[src/rtl/piso_shift_reg.sv]
// Parallel-in, serial-out shift register: MSB-first frame with valid/last strobes.
// Define PISO_PARITY_EN to append an even-parity bit to every frame.
module piso_shift_reg #(
  parameter int WIDTH = 4
) (
  input  logic             clk,
  input  logic             reset,
  input  logic [WIDTH-1:0] din,
  input  logic             load_valid,
  output logic             load_ready,
  output logic             dout,
  output logic             dout_valid,
  output logic             dout_last,
  output logic             busy
);

`ifdef PISO_PARITY_EN
  localparam int FRAME = WIDTH + 1;
`else
  localparam int FRAME = WIDTH;
`endif
  localparam int CNT_W = $clog2(FRAME + 1);

  typedef enum logic {IDLE = 1'b0, SHIFT = 1'b1} state_t;

  state_t           state_q, state_d;
  logic [WIDTH-1:0] sreg_q, sreg_d;
  logic [CNT_W-1:0] cnt_q, cnt_d;
  logic             dout_q, dout_d;
  logic             valid_q, valid_d;
  logic             last_q, last_d;
  logic             accept;
`ifdef PISO_PARITY_EN
  logic             par_q, par_d;
`endif

  // Ready is a function of state only so the producer never sees a loop through load_valid.
  assign load_ready = !reset && ((state_q == IDLE) || (state_q == SHIFT && last_q));
  assign accept     = load_valid && load_ready;

  always_ff @(posedge clk or posedge reset) begin
    if (reset) begin
      state_q <= IDLE;
      sreg_q  <= '0;
      cnt_q   <= '0;
      dout_q  <= 1'b0;
      valid_q <= 1'b0;
      last_q  <= 1'b0;
`ifdef PISO_PARITY_EN
      par_q   <= 1'b0;
`endif
    end else begin
      state_q <= state_d;
      sreg_q  <= sreg_d;
      cnt_q   <= cnt_d;
      dout_q  <= dout_d;
      valid_q <= valid_d;
      last_q  <= last_d;
`ifdef PISO_PARITY_EN
      par_q   <= par_d;
`endif
    end
  end

  always_comb begin
    state_d = state_q;
    case (state_q)
      IDLE:    if (accept) state_d = SHIFT;
      SHIFT:   if (cnt_q == '0 && !accept) state_d = IDLE;
      default: state_d = IDLE;
    endcase
  end

  always_comb begin
    sreg_d = sreg_q;
    cnt_d  = cnt_q;
    if (accept) begin
      sreg_d = din;
      cnt_d  = CNT_W'(FRAME - 1);
    end else if (state_q == SHIFT) begin
      sreg_d = {sreg_q[WIDTH-2:0], 1'b0};
      if (cnt_q != '0) cnt_d = cnt_q - CNT_W'(1);
    end
  end

`ifdef PISO_PARITY_EN
  assign par_d = accept ? ^din : par_q;
`endif

  // Outputs are precomputed from next-state values so they leave the block straight from flops.
  always_comb begin
    valid_d = (state_d == SHIFT);
    last_d  = valid_d && (cnt_d == '0);
    dout_d  = valid_d ? sreg_d[WIDTH-1] : 1'b0;
`ifdef PISO_PARITY_EN
    if (last_d) dout_d = par_d;
`endif
  end

  assign dout       = dout_q;
  assign dout_valid = valid_q;
  assign dout_last  = last_q;
  assign busy       = valid_q;

endmodule

[config.mk]
export PLATFORM = ihp-sg13g2
export DESIGN_NAME = piso_shift_reg
export DESIGN_NICKNAME = d
export VERILOG_FILES = /design/src/rtl/piso_shift_reg.sv
export SDC_FILE = /design/constraint.sdc
export NUM_CORES = 1
export LEC_CHECK = 0
export BUFFER_PORTS_ARGS = -buffer_cell sg13g2_buf_4
export CAP_MARGIN = 30
export CORE_AREA = 18 18 81 84
export CTS_BUF_LIST = sg13g2_buf_8
export CTS_CLUSTER_DIAMETER = 200
export DETAILED_ROUTE_END_ITERATION = 8
export DIE_AREA = 0 0 99 102
export MAX_ROUTING_LAYER = Metal4
export PLACE_DENSITY_LB_ADDON = 0.1
export SKIP_CTS_REPAIR_TIMING = 1
export SLEW_MARGIN = 20
export SYNTH_ARGS = -nofsm -noshare
export SYNTH_HDL_FRONTEND = slang
export SYNTH_SLANG_ARGS = --single-unit
[constraint.sdc]
create_clock -name clk -period 2.7 [get_ports clk]
set_clock_uncertainty 0.15 [all_clocks]
set_input_delay 0.54 -clock clk [delete_from_list [all_inputs] [get_ports clk]]
set_output_delay 0.54 -clock clk [all_outputs]
set_load 0.1 [all_outputs]
==> results by group, run 1 <==
Status
  – Status: finished, final reports clean

Setup path
  – R2r setup slk: about 1.6 ns
  – CP peak stage delay: roughly 0.16 ns
  – Setup crit start: reset
  – CP Cell Sequence: buf_4 > inv_4 > and2_1 > buf_4
  – FF-to-FF path depth: 4
  – Crit path DAT: ~0.88 ns
  – Crit start category: primary input
  – Critical R2R Launch: busy
  – Worst Path Max Fanout: 4
  – Setup CP Type: in2out
  – Top cell by count, worst path: buf_4
  – CP Capture Type: output pin
  – RR Endpoint: sreg_q[2]
  – Slowest CP cell: buf_4
  – WP data required: about 2 ns
  – Setup crit end: load_ready

Detailed routing
  – Starting DRC count in detailed routing: 13
  – Total Wirelength: ~1300 um
  – Post-DR vias/cell: between 5 and 6
  – Number of vias in the routed layout: ~290
  – Antenna-violating nets left: 0
  – Drt first pass iters: 3
  – DRC Markers: 0
  – DR WL/cell: roughly 23 um

Synth
  – XOR/XNOR share of the synthesized area: 0%
  – Most frequent cells after synthesis: dfrbpq_1 (9), mux2_1 (4), nand2b_1 (4), o21ai_1 (4), nor2b_1 (3)
  – Synth area leader: dfrbpq_1
  – Synth top area cells: dfrbpq_1 (54%), mux2_1 (8.9%), buf_16 (5.5%), nand2b_1 (4.4%), o21ai_1 (4.4%)
  – Post-synth top area share: 53.9%
  – Compound-gate portion of the synthesized area: under 10%
  – Post-Syn Instances: 41
  – Syn avg cell area: ~20 sq um
  – Ys Warns: 1
  – Most numerous cell in the Yosys netlist: dfrbpq_1
  – Mapped Nets: 48
  – Mux contribution to synthesized area: 11.3%
  – Post-synthesis simple-gate area fraction: about a fifth
  – Flops & latches, synth: 9
  – Main flop type after synthesis: dfrbpq_1
  – Main combinational cell family by area after synthesis: simple AND/OR/NAND/NOR gates
  – Cell variety after synth: 18
  – Mapped Area: between 800 and 900 sq um
  – Register area share after synthesis: 53.9%

Global routing
  – Vias in the first global route: about 330
  – Largest net degree at the start of global routing: 9
  – Total GRT Usage: between 2 and 3%
  – First-pass GRT wire length: around 2200 um
  – Initial antenna violation count: 0
  – GR Overflow Total: 0

Die
  – Initial Util: between 20% and 30%
  – Die Span Y: a little over 100 um
  – Core area: approximately 0.0040 sq mm
  – Tap Cells: 0
  – Ports: 12
  – FP Rows: 17
  – Die Width: between 90 and 100 um
  – Die ar.: 0.0101 sq mm

Finish
  – Final net count: 64
  – # diodes: 0
  – Fin cells: 56
  – Fillers: 288
  – Share of layout cells above drive strength 1: just over 30%
  – Fin util: between 20% and 30%
  – Area Growth Syn to Fin: 23.3%

Timing
  – Max Slew Vio Count: 0
  – Least-Margin Pin Slew: 0.245 ns
  – Period minus WS final: approximately 1.6 ns
  – Hold Vio Cnt, Final: 0
  – Rel. slew slack: ~90%
  – Unrepaired setup endpoints after global routing: no
  – Setup Viol. Count Final: 0
  – Max-fanout violation count: 0
  – TNS Setup: 0 ns
  – Max frequency: 0.638 GHz
  – Period Utilization, post-route: roughly 58%

Clock network
  – CTS Buf Count: 3
  – Worst-path clk slew: around 0.020 ns
  – Clock Latency Late Sink: ~0.12 ns
  – CTS Buffer Depth: 2
  – Root Driver: buf_8
  – CTS tree: built
  – # H-tree levels: 1
  – Clk sinks: 9

Power
  – Peak supply drop: about 0.0034 V
  – Leak: around 190 nW
  – PwrDens: between 600 and 700 mW/mm^2

Placed design
  – Final GP Congestion: 0.584
  – IO Port Bufs: 11
  – Placed Cells: between 50 and 60
  – Hpwl dp: slightly above 1000 um

Flow run
  – Max Cap Viol: 0

Hold path
  – Hold_sp: cnt_q[2]
  – Hold Path Class: reg2reg
-- cells in the final DEF, fill, tap and decap left out, drive strengths merged --
master | Yosys | routed
nor2 | 1 | 1
nor2b | 3 | 3
nand2 | 2 | 2
nor3 | 2 | 2
dfrbpq | 9 | 9
and4 | 1 | 1
nand2b | 5 | 5
nand3 | 2 | 2
o21ai | 4 | 4
inv | 3 | 4
mux2 | 5 | 5
and2 | 1 | 1
buf | 3 | 17
-- how the worst min path moves through the flow --
stage                     end  slack [ns]  cells past startpoint
finish               cnt_q[2]        0.15                      2
global route        dout_last        0.17                      1
global placement     cnt_q[2]        0.15                      2
CTS                  cnt_q[2]        0.15                      2
floorplan            cnt_q[2]        0.13                      2
detailed placement   cnt_q[2]        0.15                      2
-- per-layer routing --
layer | wire length (um) | GRT usage [%] | vias up
Metal4 | 0 | 0 | 0
Metal3 | 678 | 3.79 | 0
Metal1 | - | - | 172
Metal2 | 605 | 4.61 | 115
Metal5 | 0 | - | -
-- kinds of logic after synthesis --
logic type	after synthesis
AOI/OAI and AO/OA	4
buffers and inverters	6
DFF	9
muxes	5
and+or+nand+nor	17
-- metrics by stage --
stage / power, mW / area, sq um / hold WS [ns] / worst slack (ns)
2_1_floorplan: 0.488 / 818 / 0.126 / 1.00
3_3_place_gp: 0.515 / 933 / 0.149 / 1.12
3_5_place_dp: 0.513 / 933 / 0.146 / 1.12
4_1_cts: 0.632 / 1010 / 0.154 / 1.12
6_report: 0.625 / 1010 / 0.152 / 1.13
5_1_grt: 0.659 / 1010 / 0.172 / 1.10
-- critical path, delay by kind of cell --
family	cells	cell delay, ns
buffers and inverters	3	0.25
AND/OR/NAND/NOR	1	0.08
-- area by class of cell --
type,count,area [sq um],share of cell area [%]
clock buffers,3,70.8,7.01
clock inverters,1,5.44,0.540
inverters,3,21.8,2.16
multi-input cells,26,288,28.6
flip-flops and latches,9,441,43.7
repair buffers,14,181,18.0
-- power by group --
part	internal [mW]	switching, mW
combinational	0.0890	0.146
sequential	0.250	0.0232
clock	0.0827	0.0345
total	0.421	0.203
-- flip-flops by register name (all words and copies together) (netlist names) --
name / count
cnt_q: 3
busy: 1
dout: 1
dout_last: 1
sreg_q: 3
(Power assumes the default switching activity.)
==> run 2: changes to the inputs <==
==> constraint.sdc (replaced) <==
create_clock -name clk -period 1.6 [get_ports clk]
set_clock_uncertainty 0.15 [all_clocks]
set_input_delay 0.32 -clock clk [delete_from_list [all_inputs] [get_ports clk]]
set_output_delay 0.32 -clock clk [all_outputs]
set_load 0.1 [all_outputs]
==> run 2 against run 1 <==
  * Utilization grew 0.18 points
  * Worst hold slack gained 0.0034 ns
  * Largest cell class unchanged
  * First-iteration DRC count shrank 46%
  * Wire length grew 2.3%
  * Largest power group unchanged
  * Count of clock-buffer cells in the layout is the same
  * Clock power grew 69%
==> results by group, run 2 (same netlist as run 1, synthesis figures left out) <==
Timing
  – Period Utilization, post-route: just over 70%
  – Max-fanout violation count: 0
  – Unrepaired setup endpoints after global routing: no
  – Rel. slew slack: 93.5%
  – Setup Viol. Count Final: 0
  – TNS Setup: 0 ns
  – Least-Margin Pin Slew: ~0.16 ns
  – Hold Vio Cnt, Final: 0
  – Max Slew Vio Count: 0
  – Final setup margin: roughly 0.45 ns
  – Final hold slack: ~0.16 ns
  – Period minus WS final: 1.15 ns
  – Max frequency: around 0.87 GHz

Power
  – Peak supply drop: approximately 0.0039 V
  – Comb pwr share: between 30% and 40%
  – PwrDens: 1040 mW/mm^2
  – Leak: approximately 190 nW
  – Internal: ~0.71 mW
  – Sw Pwr: about 0.35 mW
  – Sequential fraction of design power: a little over two fifths
  – Clock share of power: between 10% and 20%
  – Sw Share: about a third

Placed design
  – Hpwl dp: 1060 um
  – Place WS: approximately 0.44 ns
  – Final GP Congestion: 0.572
  – IO Port Bufs: 11
  – Placed Cells: 53

Setup path
  – Crit path DAT: a little under 0.7 ns
  – RR Endpoint: cnt_q[0]
  – Worst Path Max Fanout: 7
  – CP peak stage delay: about 0.16 ns
  – Setup CP Type: in2out
  – CP Cell Sequence: buf_4 > inv_4 > and2_1 > buf_4
  – CP Capture Type: output pin
  – CP Buf/Inv Count: 3
  – Crit start category: primary input
  – Top cell by count, worst path: buf_4
  – Critical R2R Launch: busy
  – WP data required: 1.13 ns
  – FF-to-FF path depth: 4
  – Slowest CP cell: buf_4
  – R2r setup slk: roughly 0.58 ns
  – Worst path top cell family by delay: buffers and inverters

Global routing
  – GR Overflow Total: 0
  – Initial antenna violation count: 0
  – Vias in the first global route: around 360
  – First-pass GRT wire length: 2160 um
  – Total GRT Usage: under 10%
  – Largest net degree at the start of global routing: 9

Die
  – Die Span Y: about 100 um
  – Ports: 12
  – Tap Cells: 0
  – Initial Util: 20.4%
  – FP Rows: 17
  – Die Width: a little under 100 um
  – Die ar.: about 0.010 sq mm
  – Core area: approximately 0.004 sq mm

Clock network
  – Clock Latency Late Sink: approximately 0.12 ns
  – # H-tree levels: 1
  – Root Driver: buf_8
  – CTS tree: built
  – Clk sinks: 9
  – CTS Buffer Depth: 2
  – CTS Buf Count: 3
  – Worst-path clk slew: 0.02 ns

Detailed routing
  – Post-DR vias/cell: between 5 and 6
  – Starting DRC count in detailed routing: 7
  – Number of vias in the routed layout: ~300
  – Antenna-violating nets left: 0
  – Total Wirelength: approximately 1300 um
  – DR WL/cell: 23.0 um
  – DRC Markers: 0
  – Drt first pass iters: 2

Finish
  – Final net count: between 60 and 70
  – Commonest non-fill, non-tap cell in the layout: buf_4
  – Most frequent cells in the layout: buf_4 (11), dfrbpq_1 (9)
  – Area Growth Syn to Fin: 24.2%
  – Largest registers: cnt_q: 3 flops, sreg_q: 3 flops
  – Fin util: about a quarter
  – Share of layout cells above drive strength 1: about 30%
  – Fin cells: 57
  – # diodes: 0

Status
  – Status: finished, final reports clean

Hold path
  – Worst Hold End: dout_last
  – Hold path depth: 1
  – Hold Path Class: reg2reg
  – Hold_sp: cnt_q[0]

Flow run
  – Max Cap Viol: 0
[run 2: through the flow]
| step | cell area [sq um] | total power [mW] |
|---|---|---|
| after floorplan | 818 | 0.823 |
| after CTS | 1020 | 1.07 |
| after global placement | 940 | 0.874 |
| final | 1020 | 1.06 |
| after detailed placement | 940 | 0.869 |
| after global routing | 1020 | 1.11 |
[run 2: worst max-delay path by stage]
stage / from / end / slack (ns) / depth (start not counted)
6_report: reset / load_ready / 0.45 / 4
5_1_grt: reset / load_ready / 0.41 / 4
4_1_cts: reset / load_ready / 0.44 / 4
3_5_place_dp: reset / load_ready / 0.44 / 4
3_3_place_gp: reset / load_ready / 0.44 / 4
2_1_floorplan: busy / load_ready / 0.12 / 3
[run 2: power groups by stage]
stage / logic [mW] / registers, mW / clock network, mW
after global placement: 0.412 / 0.461 / 0
after CTS: 0.412 / 0.457 / 0.204
after detailed placement: 0.410 / 0.459 / 0
final: 0.405 / 0.457 / 0.198
after global routing: 0.438 / 0.464 / 0.209
after floorplan: 0.275 / 0.548 / 0
[run 2: layout make-up]
cell class	instances	area, sq um
timing repair buffer	15	189
sequential	9	441
clock inverter	1	5.44
fill	279	2990
multi-input combinational	26	288
inverter	3	21.8
clock buffer	3	70.8
[run 2: layer usage]
| layer | global-route usage [%] | routed length, um |
|---|---|---|
| Metal4 | 0 | 0 |
| Metal2 | 4.00 | 614 |
| Metal5 | - | 0 |
| Metal3 | 4.20 | 698 |
==> run 3: changes to the inputs <==
--- a/config.mk
+++ b/config.mk
@@ -5,6 +5,7 @@
 export SDC_FILE = /design/constraint.sdc
 export NUM_CORES = 1
 export LEC_CHECK = 0
+export ABC_AREA = 1
 export BUFFER_PORTS_ARGS = -buffer_cell sg13g2_buf_4
 export CAP_MARGIN = 30
 export CORE_AREA = 18 18 81 84
==> constraint.sdc (replaced) <==
create_clock -name clk -period 1.1 [get_ports clk]
set_clock_uncertainty 0.15 [all_clocks]
set_input_delay 0.22 -clock clk [delete_from_list [all_inputs] [get_ports clk]]
set_output_delay 0.22 -clock clk [all_outputs]
set_load 0.1 [all_outputs]
==> run 3 against run 2 <==
  * Combinational power rose by 49%
  * Sequential cell count rose by 1
  * Count of clock-buffer cells in the layout did not move
  * Final cell count rose by 32%
  * Sequential share of layout area rose by 0.13 points
  * Largest cell class unchanged
  * Synthesized area rose by 8.6%
  * Global-route usage rose by 0.68 points
  * Via count rose by 32%
  * Worst hold slack got worse by 0.030 ns
  * Largest power group unchanged
==> results by group, run 3 <==
Timing
  – Least-Margin Pin Slew: approximately 0.17 ns
  – Unrepaired setup endpoints after global routing: yes
  – TNS Setup: 0 ns
  – Period minus WS final: between 1 and 1.5 ns
  – Setup Viol. Count Final: 0
  – Max-fanout violation count: 0
  – Period Utilization, post-route: between 90% and 100%
  – Final hold slack: between 0.1 and 0.15 ns
  – Rel. slew slack: 93.0%
  – Max frequency: roughly 0.95 GHz
  – Hold Vio Cnt, Final: 0
  – Max Slew Vio Count: 0

Die
  – Core area: roughly 0.004 sq mm
  – Die ar.: approximately 0.010 sq mm
  – FP Rows: 17
  – Die Width: 99 um
  – Ports: 12
  – Die Span Y: 102 um
  – Initial Util: between 20% and 30%
  – Tap Cells: 0

Detailed routing
  – DR WL/cell: between 20 and 25 um
  – DRC Markers: 0
  – Antenna-violating nets left: 0
  – Total Wirelength: around 1500 um
  – Drt first pass iters: 3
  – Number of vias in the routed layout: 400
  – Starting DRC count in detailed routing: 36
  – Post-DR vias/cell: about 5.3

Setup path
  – CP Cell Sequence: buf_1 > buf_4
  – CP Capture Type: output pin
  – Worst path top cell family by delay: buffers and inverters
  – Crit start category: flop
  – WP data required: about 0.73 ns
  – CP peak stage delay: about 0.23 ns
  – CP Buf/Inv Count: 2
  – Worst Path Max Fanout: 7
  – Critical R2R Launch: busy
  – Setup CP Type: reg2out
  – Slowest CP cell: dfrbpq_2
  – RR Endpoint: dout_last
  – R2r setup slk: 0.15 ns
  – Crit path DAT: 0.68 ns
  – FF-to-FF path depth: 5

Power
  – PwrDens: approximately 1500 mW/mm^2
  – Internal: about 1.1 mW
  – Peak supply drop: approximately 0.0061 V
  – Leak: around 180 nW
  – Sw Share: between 30% and 40%
  – Clock share of power: about 18%
  – Sequential fraction of design power: a little under half
  – Comb pwr share: a little over a third
  – Sw Pwr: approximately 0.57 mW

Global routing
  – First-pass GRT wire length: roughly 2700 um
  – GR Overflow Total: 0
  – Total GRT Usage: about 3.5%
  – Largest net degree at the start of global routing: 8
  – Vias in the first global route: between 400 and 500
  – Initial antenna violation count: 0

Synth
  – Syn avg cell area: ~15 sq um
  – Mapped Area: roughly 900 sq um
  – Synth area leader: dfrbpq_1
  – Post-Syn Instances: 58
  – Mapped Nets: 65
  – Flops & latches, synth: 10
  – Register area share after synthesis: ~55%
  – Post-synth top area share: ~55%
  – Ys Warns: 1
  – Most numerous cell in the Yosys netlist: nand2_1
  – Most frequent cells after synthesis: nand2_1 (14), dfrbpq_1 (10), nand3_1 (6), inv_1 (5), nand2b_1 (4)
  – Cell variety after synth: 15
  – Main flop type after synthesis: dfrbpq_1
  – Synth top area cells: dfrbpq_1 (55%), nand2_1 (11%), nand3_1 (6.1%), nand2b_1 (4.1%), inv_1 (3.1%)

Hold path
  – Hold path depth: 3
  – Hold_sp: din[0]
  – Worst Hold End: sreg_q[0]
  – Hold Path Class: in2reg

Placed design
  – Final GP Congestion: around 0.56
  – Placed Cells: 72
  – Hpwl dp: ~1300 um
  – IO Port Bufs: 11

Finish
  – Fillers: ~280
  – Fin cells: 75
  – Most frequent cells in the layout: nand2_1 (14), buf_4 (11), dfrbpq_1 (8)
  – Top reg by flops: sreg_q
  – Area Growth Syn to Fin: 27.6%
  – # diodes: 0
  – Flip-flop count of the largest register after layout: 4
  – Register Area: between 400 and 500 sq um
  – Commonest non-fill, non-tap cell in the layout: nand2_1
  – Largest registers: sreg_q: 4 flops, cnt_q: 3 flops
  – Area of the multi-input gates: between 300 and 400 sq um
  – Final net count: 84
  – Share of layout cells above drive strength 1: 28.0%

Clock network
  – Worst-path clk slew: about 0.030 ns
  – CTS Buf Count: 3
  – CTS Buffer Depth: 2
  – Clock Latency Late Sink: approximately 0.12 ns
  – CTS tree: built
  – Root Driver: buf_8
  – # H-tree levels: 1
  – Clk sinks: 10

Flow run
  – Max Cap Viol: 0

Status
  – Status: finished, final reports clean
run 3: cell types whose count changed in the layout (fill, tap and decap cells not counted), moves of 3 or more:
cell / delta
nand2_1: +12
inv_2: +3
nand3_1: +4
mux2_1: -4
run 3: stage by stage:
step	total power, mW	cell area [sq um]	utilization [%]	setup slack [ns]
floorplan	1.23	900	-	-0.124
global placement	1.40	1060	26.5	0.0878
detailed placement	1.39	1060	26.5	0.0852
CTS	1.69	1130	28.3	0.0224
global route	1.77	1130	28.3	-0.0160
finish	1.66	1130	28.3	0.0468
run 3: layout make-up:
| class | count | share of cell area (%) |
|---|---|---|
| Sequential cell | 10 | 43.5 |
| Multi-Input combinational cell | 38 | 28.6 |
| Timing Repair Buffer | 16 | 17.3 |
| Clock buffer | 3 | 6.24 |
| Inverter | 8 | 4.32 |
run 3: layer usage:
metal / vias to the layer above / track usage [%] / wire [um]
Metal2: 169 / 5.78 / 773
Metal3: 4 / 4.53 / 721
Metal4: 0 / 0 / 15
Metal5: - / - / 0
Metal1: 227 / - / -
run 3: worst max-delay path by stage:
stage / cells past startpoint / startpoint / slack [ns] / end
3_5_place_dp: 7 / reset / 0.09 / dout_last
3_3_place_gp: 7 / reset / 0.09 / dout_last
6_report: 2 / busy / 0.05 / dout_valid
4_1_cts: 2 / busy / 0.02 / dout_valid
5_1_grt: 2 / busy / -0.02 / dout_valid
2_1_floorplan: 4 / dout_last / -0.12 / sreg_q[1]
run 3: logic make-up (layout without fill, tap and decap cells):
kind of cell	count (synthesis)	count (layout)	synth area share, %
AND/OR/NAND/NOR	32	32	29.8
flip-flops	10	10	55.1
buffers and inverters	10	27	8.98
AO/OA/AOI/OAI	6	6	6.12
run 3: power by group through the flow:
stage	Sequential, mW	Combinational [mW]	Clock [mW]
after floorplan	0.908	0.326	0
after global placement	0.781	0.623	0
after detailed placement	0.778	0.612	0
after CTS	0.774	0.614	0.299
after global routing	0.788	0.669	0.315
final	0.771	0.603	0.291
run 3: worst min-delay path, delay by kind of cell:
| family | cells | cell delay (ns) |
|---|---|---|
| buffers and inverters | 2 | 0.09 |
| AOI/OAI and AO/OA | 1 | 0.05 |
